==> src/rtl/src_pkt_mux_pkg.sv <==
// Shared types and constants for the packet mux: FSM states and header layout.
package src_pkt_mux_pkg;

    localparam int HDR_WORDS   = 2;
    localparam int HDR_IDX_CH  = 0;
    localparam int HDR_IDX_SEQ = 1;
    localparam int SEQ_W       = 8;
    localparam int CNT_W       = 16;

    typedef enum logic [1:0] {
        ST_IDLE,
        ST_HDR0,
        ST_HDR1,
        ST_PAYLOAD
    } state_e;

endpackage

==> src/rtl/src_pkt_mux_rr_pick.sv <==
// Combinational circular arbiter: first requester after 'last', wrapping around.
module rr_pick
    import src_pkt_mux_pkg::*;
#(
    parameter int CH_NUM = 4
) (
    input  logic [CH_NUM-1:0]         req,
    input  logic [$clog2(CH_NUM)-1:0] last,
    output logic [$clog2(CH_NUM)-1:0] grant_idx,
    output logic                      grant_vld
);

    localparam int CW = $clog2(CH_NUM);

    always_comb begin : search
        logic [CW:0] idx;
        grant_idx = '0;
        grant_vld = 1'b0;
        idx       = '0;
        // Scan farthest-first so the nearest requester after 'last' wins.
        for (int k = CH_NUM; k >= 1; k--) begin
            idx = {1'b0, last} + (CW+1)'(k);
            if (idx >= (CW+1)'(CH_NUM)) idx = idx - (CW+1)'(CH_NUM);
            if (req[idx[CW-1:0]]) begin
                grant_idx = idx[CW-1:0];
                grant_vld = 1'b1;
            end
        end
    end

endmodule

==> src/rtl/src_pkt_mux.sv <==
// Multiplexes CH_NUM byte streams into framed packets: [ch][seq][PKT_LEN payload words].
module src_pkt_mux
    import src_pkt_mux_pkg::*;
#(
    parameter int CH_NUM  = 4,
    parameter int DATA_W  = 8,
    parameter int PKT_LEN = 1024
) (
    input  logic                       sys_clk,
    input  logic                       sys_rst,
    input  logic                       mode,
    input  logic                       sel_step,
    input  logic [CH_NUM-1:0]          s_valid,
    input  logic [CH_NUM*DATA_W-1:0]   s_data,
    output logic [CH_NUM-1:0]          s_ready,
    output logic                       m_valid,
    output logic [DATA_W-1:0]          m_data,
    output logic                       m_sop,
    output logic                       m_eop,
    input  logic                       m_ready,
    output logic [$clog2(CH_NUM)-1:0]  cur_ch
);

    localparam int CW = $clog2(CH_NUM);
    localparam logic [CNT_W-1:0] LAST_BEAT = CNT_W'(PKT_LEN - 1);
    localparam logic [CW-1:0]    CH_MAX    = CW'(CH_NUM - 1);

    state_e                        state_q;
    logic [CW-1:0]                 ch_q;
    logic [CW-1:0]                 sel_ch_q;
    logic [CW-1:0]                 last_ch_q;
    logic [CNT_W-1:0]              cnt_q;
    logic [CH_NUM-1:0][SEQ_W-1:0]  seq_q;

    logic [CW-1:0]     grant_idx;
    logic              grant_vld;
    logic              ch_vld;
    logic [DATA_W-1:0] ch_data;
    logic              last_beat;
    logic              xfer;

    rr_pick #(.CH_NUM(CH_NUM)) u_rr_pick (
        .req       (s_valid),
        .last      (last_ch_q),
        .grant_idx (grant_idx),
        .grant_vld (grant_vld)
    );

    assign ch_vld    = s_valid[ch_q];
    assign ch_data   = s_data[int'(ch_q)*DATA_W +: DATA_W];
    assign last_beat = (cnt_q == LAST_BEAT);
    assign xfer      = m_valid & m_ready;
    assign cur_ch    = ch_q;

    // Headers come from registered state; payload is a zero-latency pass-through.
    always_comb begin
        m_valid = 1'b0;
        m_data  = '0;
        m_sop   = 1'b0;
        m_eop   = 1'b0;
        s_ready = '0;
        case (state_q)
            ST_HDR0: begin
                m_valid = 1'b1;
                m_sop   = 1'b1;
                m_data  = DATA_W'(ch_q);
            end
            ST_HDR1: begin
                m_valid = 1'b1;
                m_data  = DATA_W'(seq_q[ch_q]);
            end
            ST_PAYLOAD: begin
                m_valid       = ch_vld;
                m_data        = ch_data;
                m_eop         = last_beat;
                s_ready[ch_q] = m_ready;
            end
            default: ;
        endcase
    end

    always_ff @(posedge sys_clk) begin
        if (sys_rst) begin
            state_q   <= ST_IDLE;
            ch_q      <= '0;
            sel_ch_q  <= '0;
            last_ch_q <= CH_MAX;
            cnt_q     <= '0;
            seq_q     <= '0;
        end else begin
            if (sel_step) sel_ch_q <= (sel_ch_q == CH_MAX) ? '0 : sel_ch_q + CW'(1);
            case (state_q)
                ST_IDLE: begin
                    if (!mode && s_valid[sel_ch_q]) begin
                        ch_q    <= sel_ch_q;
                        state_q <= ST_HDR0;
                    end else if (mode && grant_vld) begin
                        ch_q    <= grant_idx;
                        state_q <= ST_HDR0;
                    end
                end
                ST_HDR0: if (m_ready) state_q <= ST_HDR1;
                ST_HDR1: if (m_ready) state_q <= ST_PAYLOAD;
                ST_PAYLOAD: begin
                    if (xfer) begin
                        if (last_beat) begin
                            cnt_q       <= '0;
                            seq_q[ch_q] <= seq_q[ch_q] + SEQ_W'(1);
                            last_ch_q   <= ch_q;
                            state_q     <= ST_IDLE;
                        end else begin
                            cnt_q <= cnt_q + CNT_W'(1);
                        end
                    end
                end
                default: state_q <= ST_IDLE;
            endcase
        end
    end

endmodule
==> config.mk <==
export PLATFORM = asap7
export DESIGN_NAME = src_pkt_mux
export DESIGN_NICKNAME = d
export VERILOG_FILES = /design/src/rtl/src_pkt_mux_pkg.sv /design/src/rtl/src_pkt_mux_rr_pick.sv /design/src/rtl/src_pkt_mux.sv
export SDC_FILE = /design/constraint.sdc
export NUM_CORES = 1
export LEC_CHECK = 0
export ABC_AREA = 1
export BUFFER_PORTS_ARGS = -buffer_cell BUFx4_ASAP7_75t_R
export CORE_ASPECT_RATIO = 0.5
export CORE_MARGIN = 3
export CORE_UTILIZATION = 25
export CORNER = WC
export DETAILED_ROUTE_END_ITERATION = 8
export GPL_TIMING_DRIVEN = 0
export HOLD_SLACK_MARGIN = 5.0
export MAX_ROUTING_LAYER = M5
export PLACE_DENSITY = 0.39
export SKIP_LAST_GASP = 1
export SYNTH_ARGS = -nofsm -noshare
export SYNTH_HDL_FRONTEND = slang
export SYNTH_SLANG_ARGS = --single-unit
==> constraint.sdc <==
# times in ps, capacitances in fF
create_clock -name sys_clk -period 590 [get_ports sys_clk]
set_input_delay 29.5 -clock sys_clk [delete_from_list [all_inputs] [get_ports sys_clk]]
set_output_delay 29.5 -clock sys_clk [all_outputs]
set_load 0.5 [all_outputs]
==> out/qor.log, run 1 <==
[global_route] global-route wire length before repair 2280 um
[critical_path] critical path class reg2out
[synth] per-instance average area after synthesis 0.118 um^2
[power_and_ir_drop] net switching power figure 0.0602 mW
[synth] proportion of synthesized chip area in sequential cells 0.287
[clocking] buffers from clock root to sink, at most 2
[power_and_ir_drop] reported leakage power 862 nW
[detailed_routing] number of optimization iterations in the first detailed-route pass 2
[critical_path] endpoint arrival time on the critical path 512 ps
[sta] final setup violation count 0
[clocking] CTS tree done
[synth] Synthesized Nets 522
[sta] RSZ-0062 raised after global routing false
[floorplan] Boundary Pins 58
[floorplan] row cnt 38
[sta] Tightest Pin Transition 146 ps
[placed_design] placed instance count 614
[clocking] cell chosen for the clock root BUFx8_ASAP7_75t_R
[final_layout] Fill cells 1073
[placed_design] HPWL reported at the end of detailed placement 1210 um
[clocking] number of buffers created by CTS 5
[sta] relative max-transition margin 0.542
[clocking] number of gates resized after CTS 0
[outcome] outcome finished clean
[worst_hold_path] Worst Hold Class in2reg
[detailed_routing] detail-routed via count per cell 6.55
[detailed_routing] via count 4075
[synth] distinct cell type count of the synthesized netlist 33
[sta] Fin Setup TNS 0 ps
[sta] Peak Freq 1850 MHz
[power_and_ir_drop] relative contribution of the clock network to total power 0.287
[critical_path] Critical Path End Type primary output
[sta] clk_skew 4.32 ps
[final_layout] sequential cell area 16.3 um^2
[power_and_ir_drop] highest ir drop seen on vdd 1.16 mV
[clocking] clock-pin slew on the worst setup and hold paths 29 ps
[global_route] total congestion overflow 0
[global_route] vias in the first global route 3947
[detailed_routing] total length of routed wires 1510 um
[critical_path] largest fanout of any net on the critical path 10
[power_and_ir_drop] internal power consumption 0.143 mW
[power_and_ir_drop] combinational share of power 0.259
[placed_design] total of buffers placed on input and output ports 57
[power_and_ir_drop] Switching Share 0.295
[clocking] source-to-sink clock delay at the later pin of the worst-skew pair 73 ps
[sta] Period minus WS final 542 ps
[synth] most area-hungry cell type in the Yosys netlist DFFHQNx1_ASAP7_75t_R
[final_layout] final std cells w/o fill 622
[clocking] clock sink count 56
[detailed_routing] final routed wire length divided by cell count 2.43 um
[critical_path] kind of start point of the critical path flop
[global_route] Total Routing Usage GR 0.0527
[floorplan] Starting Density 0.261
[run] Max-Cap Viols 0
[synth] largest cells by area after synthesis DFFHQNx1_ASAP7_75t_R 29%, AOI21x1_ASAP7_75t_R 10%, OAI21x1_ASAP7_75t_R 10%, NAND2x1_ASAP7_75t_R 9.5%, NOR2x1_ASAP7_75t_R 7.4%
[detailed_routing] remaining routing DRC violations 0
[sta] count of final max-slew check failures 0
[synth] number of instances in the synthesized netlist 481
[placed_design] Final GP Congestion 0.573
[sta] Hold Violations, Final 0
[power_and_ir_drop] pwr/cell area 3080 mW/mm^2
[global_route] pin count of the biggest net entering global routing 16
[sta] worst hold slack after final layout 25.0 ps
[sta] share of the clock period used by the worst path 0.919
[floorplan] core region area 218 um^2
[synth] Netlist Area Pre-Place 57.0 um^2
[synth] top cell type's share of synthesized area 0.287
[critical_path] data required time at the worst endpoint 561 ps
[final_layout] share of post-route cells with drive strength above 1 0.253
[clocking] # H-tree levels 2
[critical_path] worst-case register-to-register setup slack 52 ps
[final_layout] footprint of the multi-input gates 35.6 um^2
[power_and_ir_drop] total chip power 0.204 mW
[final_layout] area added between synthesis and finish 16.3%
[detailed_routing] number of nets with antenna violations after routing 0
[floorplan] Die W 27.3 um
[power_and_ir_drop] register share of total power 0.454
[final_layout] final core area utilization 0.303
[final_layout] diode insertion count for antenna repair 0
[final_layout] NumNets Final 587
[final_layout] most frequent cells in the layout 62 x INVx1_ASAP7_75t_R, 62 x NAND2x1_ASAP7_75t_R, 57 x BUFx4_ASAP7_75t_R
[floorplan] total die area 456 um^2
[floorplan] die height 16.7 um
[detailed_routing] DRC violation total after the first TritonRoute iteration 27
[synth] synthesis warning total 1
[synth] Yosys reg bits 56
## area by class of cell
type                       instances  share of cell area
multi-input combinational        341               0.538
buffer                            19              0.0304
inverter                          65              0.0451
tap                               76              0.0335
clock buffer                       7              0.0174
sequential                        56               0.247
timing repair buffer              58              0.0889
## synthesized netlist by cell type
cell type              n
AND2x2_ASAP7_75t_R    16
AND3x1_ASAP7_75t_R    17
AND4x1_ASAP7_75t_R     1
AND4x2_ASAP7_75t_R     1
AO21x1_ASAP7_75t_R    27
AO221x1_ASAP7_75t_R    2
AO22x1_ASAP7_75t_R    19
AOI211x1_ASAP7_75t_R   1
AOI21x1_ASAP7_75t_R   50
AOI22x1_ASAP7_75t_R    2
BUFx12f_ASAP7_75t_R    1
BUFx16f_ASAP7_75t_R    1
BUFx2_ASAP7_75t_R     12
BUFx3_ASAP7_75t_R      3
BUFx6f_ASAP7_75t_R     2
DFFHQNx1_ASAP7_75t_R  56
INVx1_ASAP7_75t_R     62
INVx2_ASAP7_75t_R      1
INVx5_ASAP7_75t_R      1
INVx6_ASAP7_75t_R      1
NAND2x1_ASAP7_75t_R   62
NAND2x2_ASAP7_75t_R    1
NAND3x1_ASAP7_75t_R    3
NAND3x2_ASAP7_75t_R    1
NOR2x1_ASAP7_75t_R    48
NOR2x2_ASAP7_75t_R     8
NOR3x1_ASAP7_75t_R     1
OA21x2_ASAP7_75t_R    16
OAI21x1_ASAP7_75t_R   50
OR2x2_ASAP7_75t_R      2
OR3x1_ASAP7_75t_R      7
XNOR2x2_ASAP7_75t_R    2
XOR2x2_ASAP7_75t_R     4
## sequential cells by signal, indices dropped and copies added (netlist names)
signal and count:
cur_ch 2, cnt_q 16, seq_q 32, state_q 2, last_ch_q 2, sel_ch_q 2
## timing repair
action | in CTS | in global routing
setup buffers | 0 | 0
hold endpoints to repair | 1 | 0
hold buffers | 1 | 0
## stage by stage
step,cell area (um^2),worst slack [ps]
after floorplan,57.0,117
after global placement,65.0,49.5
after detailed placement,65.0,49.0
after CTS,66.2,40.1
after global routing,66.2,26.6
final,66.2,48.1
## final timing paths
path             start     endpoint  cells after the start
max          cur_ch[1]    m_data[3]                      7
min           sel_step  sel_ch_q[0]                      4
max reg2reg  cur_ch[1]    seq_q[30]                      9
min reg2reg   cnt_q[9]     cnt_q[9]                      1
## per-layer routing
metal	up-vias	track usage	wire length, um
M7	-	-	0
M6	0	-	0
M5	0	0.0163	88
M4	56	0.0104	56
M3	113	0.0761	675
M2	2194	0.0941	694
M1	1712	-	-
## kinds of logic (layout without fill, tap and decap cells)
logic type / Yosys count / count (layout) / synth area share
flops: 56 / 56 / 0.287
buf+inv: 84 / 149 / 0.0878
xor+xnor: 6 / 6 / 0.0169
simple gates: 168 / 168 / 0.277
compound gates: 167 / 167 / 0.332
## critical path, stage by stage (launching register included)
cell and delay (ps):
DFFHQNx1_ASAP7_75t_R 126, INVx5_ASAP7_75t_R 50, NOR2x2_ASAP7_75t_R 41, BUFx2_ASAP7_75t_R 57
AO22x1_ASAP7_75t_R 49, OA21x2_ASAP7_75t_R 39, AO21x1_ASAP7_75t_R 34, BUFx4_ASAP7_75t_R 41
## power groups by stage
stage	logic, mW	clock network, mW	registers [mW]
6_report	0.0528	0.0584	0.0926
3_3_place_gp	0.0541	0	0.0960
5_1_grt	0.0563	0.0630	0.0926
3_5_place_dp	0.0538	0	0.0959
4_1_cts	0.0540	0.0603	0.0926
2_1_floorplan	0.0367	0	0.0958
No activity file was read; power rests on OpenSTA's default activity.
==> run 2: changes to the inputs <==
--- a/config.mk
+++ b/config.mk
@@ -16,6 +16,7 @@
 export HOLD_SLACK_MARGIN = 5.0
 export MAX_ROUTING_LAYER = M5
 export PLACE_DENSITY = 0.39
+export REMOVE_ABC_BUFFERS = 1
 export SKIP_LAST_GASP = 1
 export SYNTH_ARGS = -nofsm -noshare
 export SYNTH_HDL_FRONTEND = slang
==> run 2 against run 1 <==
Against the previous run:
- combinational power grew 1%
- total power shrank 0.67%
- largest power group unchanged
- routed wire length grew 1.3%
- clock power shrank 3.6%
- via count grew 3.0%
- sequential power is essentially flat
- clock-buffer cell count shrank 2
- largest cell class unchanged
- first-iteration DRC count grew 100%
==> out/qor.log, run 2 (same netlist as run 1, synthesis figures left out) <==
[run] Max-Cap Viols 0 [unchanged]
[floorplan] total die area 456 um^2 [unchanged]
[placed_design] placed instance count 599 [-2.4%]
[placed_design] Final GP Congestion 0.556 [-2.9%]
[critical_path] maximum single-stage delay on the critical path 100 ps [-26 ps]
[final_layout] diode insertion count for antenna repair 0 [unchanged]
[floorplan] Die W 27.3 um [unchanged]
[clocking] buffers from clock root to sink, at most 2 [unchanged]
[sta] relative max-transition margin 0.445 [-0.0972]
[detailed_routing] total length of routed wires 1530 um [+1.3%]
[final_layout] final core area utilization 0.308 [+0.00474]
[critical_path] Critical Path End Type primary output
[detailed_routing] remaining routing DRC violations 0 [unchanged]
[clocking] number of buffers created by CTS 5 [unchanged]
[placed_design] total of buffers placed on input and output ports 57 [unchanged]
[critical_path] cell depth of the worst flop-to-flop path 13 [+4]
[critical_path] Slowest cell on crit path DFFHQNx1_ASAP7_75t_R
[placed_design] post-place setup slack -221 ps [-270 ps]
[final_layout] Fill cells 1104 [+2.9%]
[global_route] total congestion overflow 0 [unchanged]
[final_layout] area added between synthesis and finish 18.1%
[sta] Hold Violations, Final 0 [unchanged]
[critical_path] critical path class reg2out
[detailed_routing] detail-routed via count per cell 6.67 [+1.8%]
[critical_path] largest fanout of any net on the critical path 9 [-1]
[critical_path] endpoint arrival time on the critical path 538 ps [+25 ps]
[sta] Tightest Pin Transition 178 ps [+31.1 ps]
[power_and_ir_drop] pwr/cell area 3010 mW/mm^2 [-2.2%]
[power_and_ir_drop] internal power consumption 0.138 mW [-3.4%]
[global_route] pin count of the biggest net entering global routing 21 [+5]
[floorplan] Boundary Pins 58 [unchanged]
[detailed_routing] DRC violation total after the first TritonRoute iteration 54 [+100%]
[outcome] outcome finished clean
[critical_path] critical-path cell list BUFx6f, BUFx6f, INVx5, NOR2x2, BUFx2, AO22x1, OA21x2, AO221x1, BUFx4
[clocking] # H-tree levels 2 [unchanged]
[critical_path] data required time at the worst endpoint 561 ps [about the same]
[final_layout] most common cell after layout, fill and taps aside NAND2x1_ASAP7_75t_R
[sta] share of the clock period used by the worst path 0.961 [+0.0428]
[final_layout] largest register by flop count seq_q
[power_and_ir_drop] combinational share of power 0.264 [+0.005]
[power_and_ir_drop] reported leakage power 896 nW [+3.9%]
[detailed_routing] final routed wire length divided by cell count 2.44 um [+0.19%]
[clocking] source-to-sink clock delay at the later pin of the worst-skew pair 74 ps [about the same]
[power_and_ir_drop] relative contribution of the clock network to total power 0.278 [-0.009]
[detailed_routing] number of optimization iterations in the first detailed-route pass 4 [+2]
[clocking] CTS tree done
[power_and_ir_drop] net switching power figure 0.0637 mW [+5.9%]
[final_layout] sequential cell area 16.3 um^2 [about the same]
[final_layout] most frequent cells in the layout 62 x NAND2x1_ASAP7_75t_R, 61 x INVx1_ASAP7_75t_R, 57 x BUFx4_ASAP7_75t_R
[power_and_ir_drop] Switching Share 0.315 [+0.0194]
[global_route] global-route wire length before repair 2330 um [+1.8%]
[critical_path] Most common cell on crit path BUFx6f_ASAP7_75t_R
[sta] clk_skew 4.91 ps [+0.599 ps]
[sta] Peak Freq 1760 MHz [-4.5%]
[floorplan] die height 16.7 um [unchanged]
[clocking] clock sink count 56 [unchanged]
[power_and_ir_drop] register share of total power 0.458 [+0.004]
[sta] RSZ-0062 raised after global routing false
[sta] Fin Setup TNS 0 ps [unchanged]
[floorplan] row cnt 38 [unchanged]
[power_and_ir_drop] highest ir drop seen on vdd 0.896 mV [-23%]
[sta] crit path setup slack, layout 22.8 ps [-25.3 ps]
[critical_path] kind of start point of the critical path flop
[floorplan] Starting Density 0.261 [unchanged]
[clocking] cell chosen for the clock root BUFx8_ASAP7_75t_R
[detailed_routing] via count 4196 [+3.0%]
[final_layout] largest registers seq_q: 32 flops, cnt_q: 16 flops
[final_layout] footprint of the multi-input gates 36.0 um^2 [+0.98%]
[sta] final setup violation count 0 [unchanged]
[final_layout] share of post-route cells with drive strength above 1 0.268 [+0.0149]
[sta] count of final max-slew check failures 0 [unchanged]
[placed_design] HPWL reported at the end of detailed placement 1140 um [-5.7%]
[worst_hold_path] Worst Hold Class in2reg
[final_layout] flip-flop count of the largest register, all copies and words added 32 [unchanged]
[detailed_routing] number of nets with antenna violations after routing 0 [unchanged]
[power_and_ir_drop] total chip power 0.203 mW [-0.67%]
[global_route] vias in the first global route 4088 [+3.6%]
[final_layout] NumNets Final 593 [+1.0%]
[clocking] clock-pin slew on the worst setup and hold paths 31 ps [+2 ps]
[floorplan] core region area 218 um^2 [unchanged]
[global_route] Total Routing Usage GR 0.0533 [+0.000635]
[worst_hold_path] hold-critical path depth 2 [-2]
[final_layout] final std cells w/o fill 629 [+1.1%]
[sta] Period minus WS final 567 ps [+25.3 ps]
[run 2: cell types whose count changed in the layout (fill, tap and decap cells not counted)]
cell,before,now
BUFx6f_ASAP7_75t_R,2,8
INVx1_ASAP7_75t_R,62,61
NOR2x2_ASAP7_75t_R,8,11
NOR2x1_ASAP7_75t_R,48,47
BUFx12f_ASAP7_75t_R,1,0
INVx3_ASAP7_75t_R,0,4
DFFHQNx2_ASAP7_75t_R,0,1
BUFx5_ASAP7_75t_R,0,1
DFFHQNx1_ASAP7_75t_R,56,55
BUFx3_ASAP7_75t_R,3,2
BUFx2_ASAP7_75t_R,14,11
[run 2: power groups by stage]
stage	sequential [mW]	combinational (mW)	clock, mW
4_1_cts	0.0928	0.0522	0.0579
3_5_place_dp	0.0974	0.0496	0
6_report	0.0928	0.0535	0.0563
2_1_floorplan	0.0990	0.0280	0
5_1_grt	0.0928	0.0567	0.0606
3_3_place_gp	0.100	0.0448	0
[run 2: path summary, 6_finish.rpt]
path / start / to / slack [ps]
max: cur_ch[1] / m_data[0] / 23
max reg2reg: cur_ch[1] / seq_q[16] / 31
min: sys_rst / cur_ch[0] / 15
min reg2reg: cnt_q[9] / cnt_q[9] / 79
[run 2: critical path, delay by kind of cell (launching register included)]
family / cells / cell delay, ps
buffers and inverters: 5 / 194
AOI/OAI and AO/OA: 3 / 123
DFF: 1 / 100
and+or+nand+nor: 1 / 38
[run 2: final cells by class]
| type | count | area share |
|---|---|---|
| clock buffers | 5 | 0.0130 |
| clock inverters | 3 | 0.00325 |
| inverters | 65 | 0.0449 |
| multi-input cells | 343 | 0.535 |
| flip-flops and latches | 56 | 0.243 |
| well taps | 76 | 0.0330 |
| repair buffers | 81 | 0.128 |
[run 2: per-stage QoR]
stage	hold WS, ps	instance area [um^2]
6_report	14.9	67.3
3_5_place_dp	80.5	63.8
5_1_grt	14.8	67.3
4_1_cts	15.6	66.7
3_3_place_gp	79.7	63.0
2_1_floorplan	20.8	55.0
[run 2: routing by layer]
metal  share of wire  GRT usage  vias to the layer above  wire (um)
M6                 0          -                        0          0
M4             0.033     0.0101                       70         50
M2              0.42     0.0885                     2258        640
M3              0.48     0.0820                      140        733
M7                 0          -                        -          0
M5             0.071     0.0181                        0        109
M1                 -          -                     1728          -
[run 2: repair_timing]
item                                    in CTS  in global routing
endpoints found under the setup margin      59                 34
hold endpoints to repair                     1                  0
gates cloned                                 2                  0
setup buffers                               13                  6
hold buffers                                 1                  0
pin swaps                                    7                  3
gates resized for setup                      3                  0
==> run 3: changes to the inputs <==
--- a/config.mk
+++ b/config.mk
@@ -7,6 +7,8 @@
 export LEC_CHECK = 0
 export ABC_AREA = 1
 export BUFFER_PORTS_ARGS = -buffer_cell BUFx4_ASAP7_75t_R
+export CELL_PAD_IN_SITES_DETAIL_PLACEMENT = 1
+export CELL_PAD_IN_SITES_GLOBAL_PLACEMENT = 1
 export CORE_ASPECT_RATIO = 0.5
 export CORE_MARGIN = 3
 export CORE_UTILIZATION = 25
@@ -15,7 +17,7 @@
 export GPL_TIMING_DRIVEN = 0
 export HOLD_SLACK_MARGIN = 5.0
 export MAX_ROUTING_LAYER = M5
-export PLACE_DENSITY = 0.39
+export PLACE_DENSITY = 0.47
 export REMOVE_ABC_BUFFERS = 1
 export SKIP_LAST_GASP = 1
 export SYNTH_ARGS = -nofsm -noshare
==> run 3 against run 2 <==
Against the previous run:
- die area did not move
- global-route usage is 0.15 points lower
- clock power is 2% higher
- maximum frequency increased by 1.8%
- register-to-register slack improved by 2 ps
- highest routed layer unchanged
==> out/qor.log, run 3 (same netlist as run 1, synthesis figures left out) <==
[clocking] number of buffers created by CTS 5 [unchanged]
[critical_path] kind of start point of the critical path flop
[critical_path] endpoint arrival time on the critical path 611 ps [+73 ps]
[critical_path] data required time at the worst endpoint 643 ps [+83 ps]
[final_layout] most common cell after layout, fill and taps aside NAND2x1_ASAP7_75t_R
[sta] crit path setup slack, layout 32.7 ps [+9.90 ps]
[final_layout] sequential cell area 16.3 um^2 [unchanged]
[floorplan] Starting Density 0.261 [unchanged]
[placed_design] post-place setup slack -212 ps [+8.81 ps]
[placed_design] Final GP Congestion 0.551 [-0.92%]
[clocking] # H-tree levels 2 [unchanged]
[detailed_routing] via count 4105 [-2.2%]
[sta] Tightest Pin Transition 183 ps [+5.15 ps]
[power_and_ir_drop] combinational share of power 0.260 [-0.004]
[sta] Peak Freq 1790 MHz [+1.8%]
[detailed_routing] final routed wire length divided by cell count 2.39 um [-1.8%]
[final_layout] Fill cells 1235 [+12%]
[outcome] outcome finished clean
[clocking] cell chosen for the clock root BUFx8_ASAP7_75t_R
[global_route] vias in the first global route 4117 [+0.71%]
[power_and_ir_drop] internal power consumption 0.141 mW [+2.0%]
[detailed_routing] DRC violation total after the first TritonRoute iteration 71 [+31%]
[clocking] source-to-sink clock delay at the later pin of the worst-skew pair 74 ps [about the same]
[critical_path] startpoint of the worst register-to-register path cur_ch[0]
[final_layout] share of post-route cells with drive strength above 1 0.257 [-0.0108]
[sta] Period minus WS final 557 ps [-9.90 ps]
[power_and_ir_drop] total chip power 0.203 mW [about the same]
[worst_hold_path] Worst Hold Class in2reg
[clocking] clock sink count 56 [unchanged]
[final_layout] diode insertion count for antenna repair 0 [unchanged]
[final_layout] most frequent cells in the layout 62 x NAND2x1_ASAP7_75t_R, 61 x INVx1_ASAP7_75t_R, 57 x BUFx4_ASAP7_75t_R
[clocking] CTS tree done
[global_route] global-route wire length before repair 2270 um [-2.2%]
[floorplan] Die W 27.3 um [unchanged]
[power_and_ir_drop] pwr/cell area 3040 mW/mm^2 [+1.1%]
[sta] clk_skew 5.10 ps [+0.190 ps]
[worst_hold_path] hold-critical path depth 2 [unchanged]
[critical_path] Most common cell on crit path NAND2x1_ASAP7_75t_R
[critical_path] maximum single-stage delay on the critical path 105 ps [+5 ps]
[detailed_routing] number of nets with antenna violations after routing 0 [unchanged]
[detailed_routing] total length of routed wires 1490 um [-3.0%]
[critical_path] Critical Path End Type flop
[final_layout] footprint of the multi-input gates 35.8 um^2 [-0.65%]
[critical_path] Slowest cell on crit path DFFHQNx2_ASAP7_75t_R
[critical_path] Buffers & Inverters on Critical Path 5 [unchanged]
[placed_design] cell area after placement 63.9 um^2 [+0.16%]
[global_route] pin count of the biggest net entering global routing 21 [unchanged]
[floorplan] total die area 456 um^2 [unchanged]
[floorplan] core region area 218 um^2 [unchanged]
[sta] count of final max-slew check failures 0 [unchanged]
[critical_path] number of cells on the critical path 11 [+2]
[sta] Hold Violations, Final 0 [unchanged]
[final_layout] final std cells w/o fill 621 [-1.3%]
[power_and_ir_drop] highest ir drop seen on vdd 1.14 mV [+28%]
[final_layout] NumNets Final 586 [-1.2%]
[detailed_routing] remaining routing DRC violations 0 [unchanged]
[sta] RSZ-0062 raised after global routing false
[placed_design] placed instance count 600 [+0.17%]
[global_route] total congestion overflow 0 [unchanged]
[clocking] buffers from clock root to sink, at most 2 [unchanged]
[power_and_ir_drop] Switching Share 0.302 [-0.0131]
[worst_hold_path] Worst Hold Launch sys_rst
[final_layout] largest register by flop count seq_q
[critical_path] critical-path cell list BUFx12, INVx6, NOR2x2, AOI22x1, AOI21x1, BUFx3, BUFx2, NAND2x1, INVx1, NAND2x1, AND4x1
[detailed_routing] detail-routed via count per cell 6.61 [-0.91%]
[final_layout] flip-flop count of the largest register, all copies and words added 32 [unchanged]
[power_and_ir_drop] net switching power figure 0.0611 mW [-4.1%]
[clocking] clock-pin slew on the worst setup and hold paths 31 ps [about the same]
[placed_design] total of buffers placed on input and output ports 57 [unchanged]
[critical_path] kind of cell adding the most delay to the critical path buffers and inverters
[critical_path] cell depth of the worst flop-to-flop path 11 [-2]
[run] Max-Cap Viols 0 [unchanged]
[sta] share of the clock period used by the worst path 0.945 [-0.0168]
[floorplan] row cnt 38 [unchanged]
[critical_path] largest fanout of any net on the critical path 16 [+7]
[critical_path] critical path class reg2reg
[sta] relative max-transition margin 0.429 [-0.0161]
[critical_path] startpoint of the most critical setup path cur_ch[0]
[final_layout] final core area utilization 0.305 [-0.00321]
[final_layout] largest registers seq_q: 32 flops, cnt_q: 16 flops
[sta] final setup violation count 0 [unchanged]
[placed_design] HPWL reported at the end of detailed placement 1160 um [+1.5%]
[floorplan] die height 16.7 um [unchanged]
[global_route] Total Routing Usage GR 0.0518 [-0.00150]
[detailed_routing] number of optimization iterations in the first detailed-route pass 3 [-1]
[power_and_ir_drop] register share of total power 0.457 [about the same]
[floorplan] Boundary Pins 58 [unchanged]
[final_layout] area of all placed cells without fillers 66.6 um^2 [-1.0%]
[final_layout] area added between synthesis and finish 16.8%
[power_and_ir_drop] reported leakage power 880 nW [-1.7%]
[power_and_ir_drop] relative contribution of the clock network to total power 0.283 [+0.005]
==> run 3: cell count changes in the layout (fill, tap and decap cells not counted), sizes merged <==
cell  change
INV       -3
NOR2      -2
BUF       -3
==> run 3: cell type report <==
type	instances	area share
Tap cell	76	0.0333
Sequential cell	56	0.246
Timing Repair Buffer	76	0.122
Inverter	65	0.0451
Clock buffer	7	0.0166
Multi-Input combinational cell	341	0.537
==> run 3: repair_timing <==
action                                  CTS  global route
gates cloned                              0             0
setup buffers                            13             0
endpoints found under the setup margin   55             7
hold endpoints to repair                  1             0
hold buffers                              1             0
resized for setup                         1             1
pin swaps                                 5             0
==> run 3: metal layers <==
metal | share of wire | wire length, um | global-route usage | vias up
M1 | - | - | - | 1710
M2 | 0.43 | 635 | 0.0864 | 2225
M3 | 0.47 | 699 | 0.0788 | 98
M4 | 0.026 | 39 | 0.00950 | 72
M5 | 0.076 | 113 | 0.0186 | 0
M6 | 0 | 0 | - | 0
M7 | 0 | 0 | - | -
==> run 3: power groups by stage <==
stage	clock, mW	sequential (mW)	combinational (mW)
after floorplan	0	0.0990	0.0280
after global placement	0	0.100	0.0445
after detailed placement	0	0.0973	0.0498
after CTS	0.0590	0.0927	0.0532
after global routing	0.0618	0.0927	0.0557
final	0.0573	0.0926	0.0526
==> run 3: worst paths after layout <==
| check | end | slack, ps |
|---|---|---|
| min reg2reg | cnt_q[9] | 80 |
| max | cnt_q[10] | 33 |
| max reg2reg | cnt_q[10] | 33 |
| min | seq_q[3] | 15 |
==> run 3: per-stage QoR <==
stage	hold slack [ps]	setup TNS, ps
6_report	14.6	0
3_3_place_gp	80.4	-14405
3_5_place_dp	80.9	-6258
2_1_floorplan	20.8	-4329
4_1_cts	15.2	0
5_1_grt	14.4	0
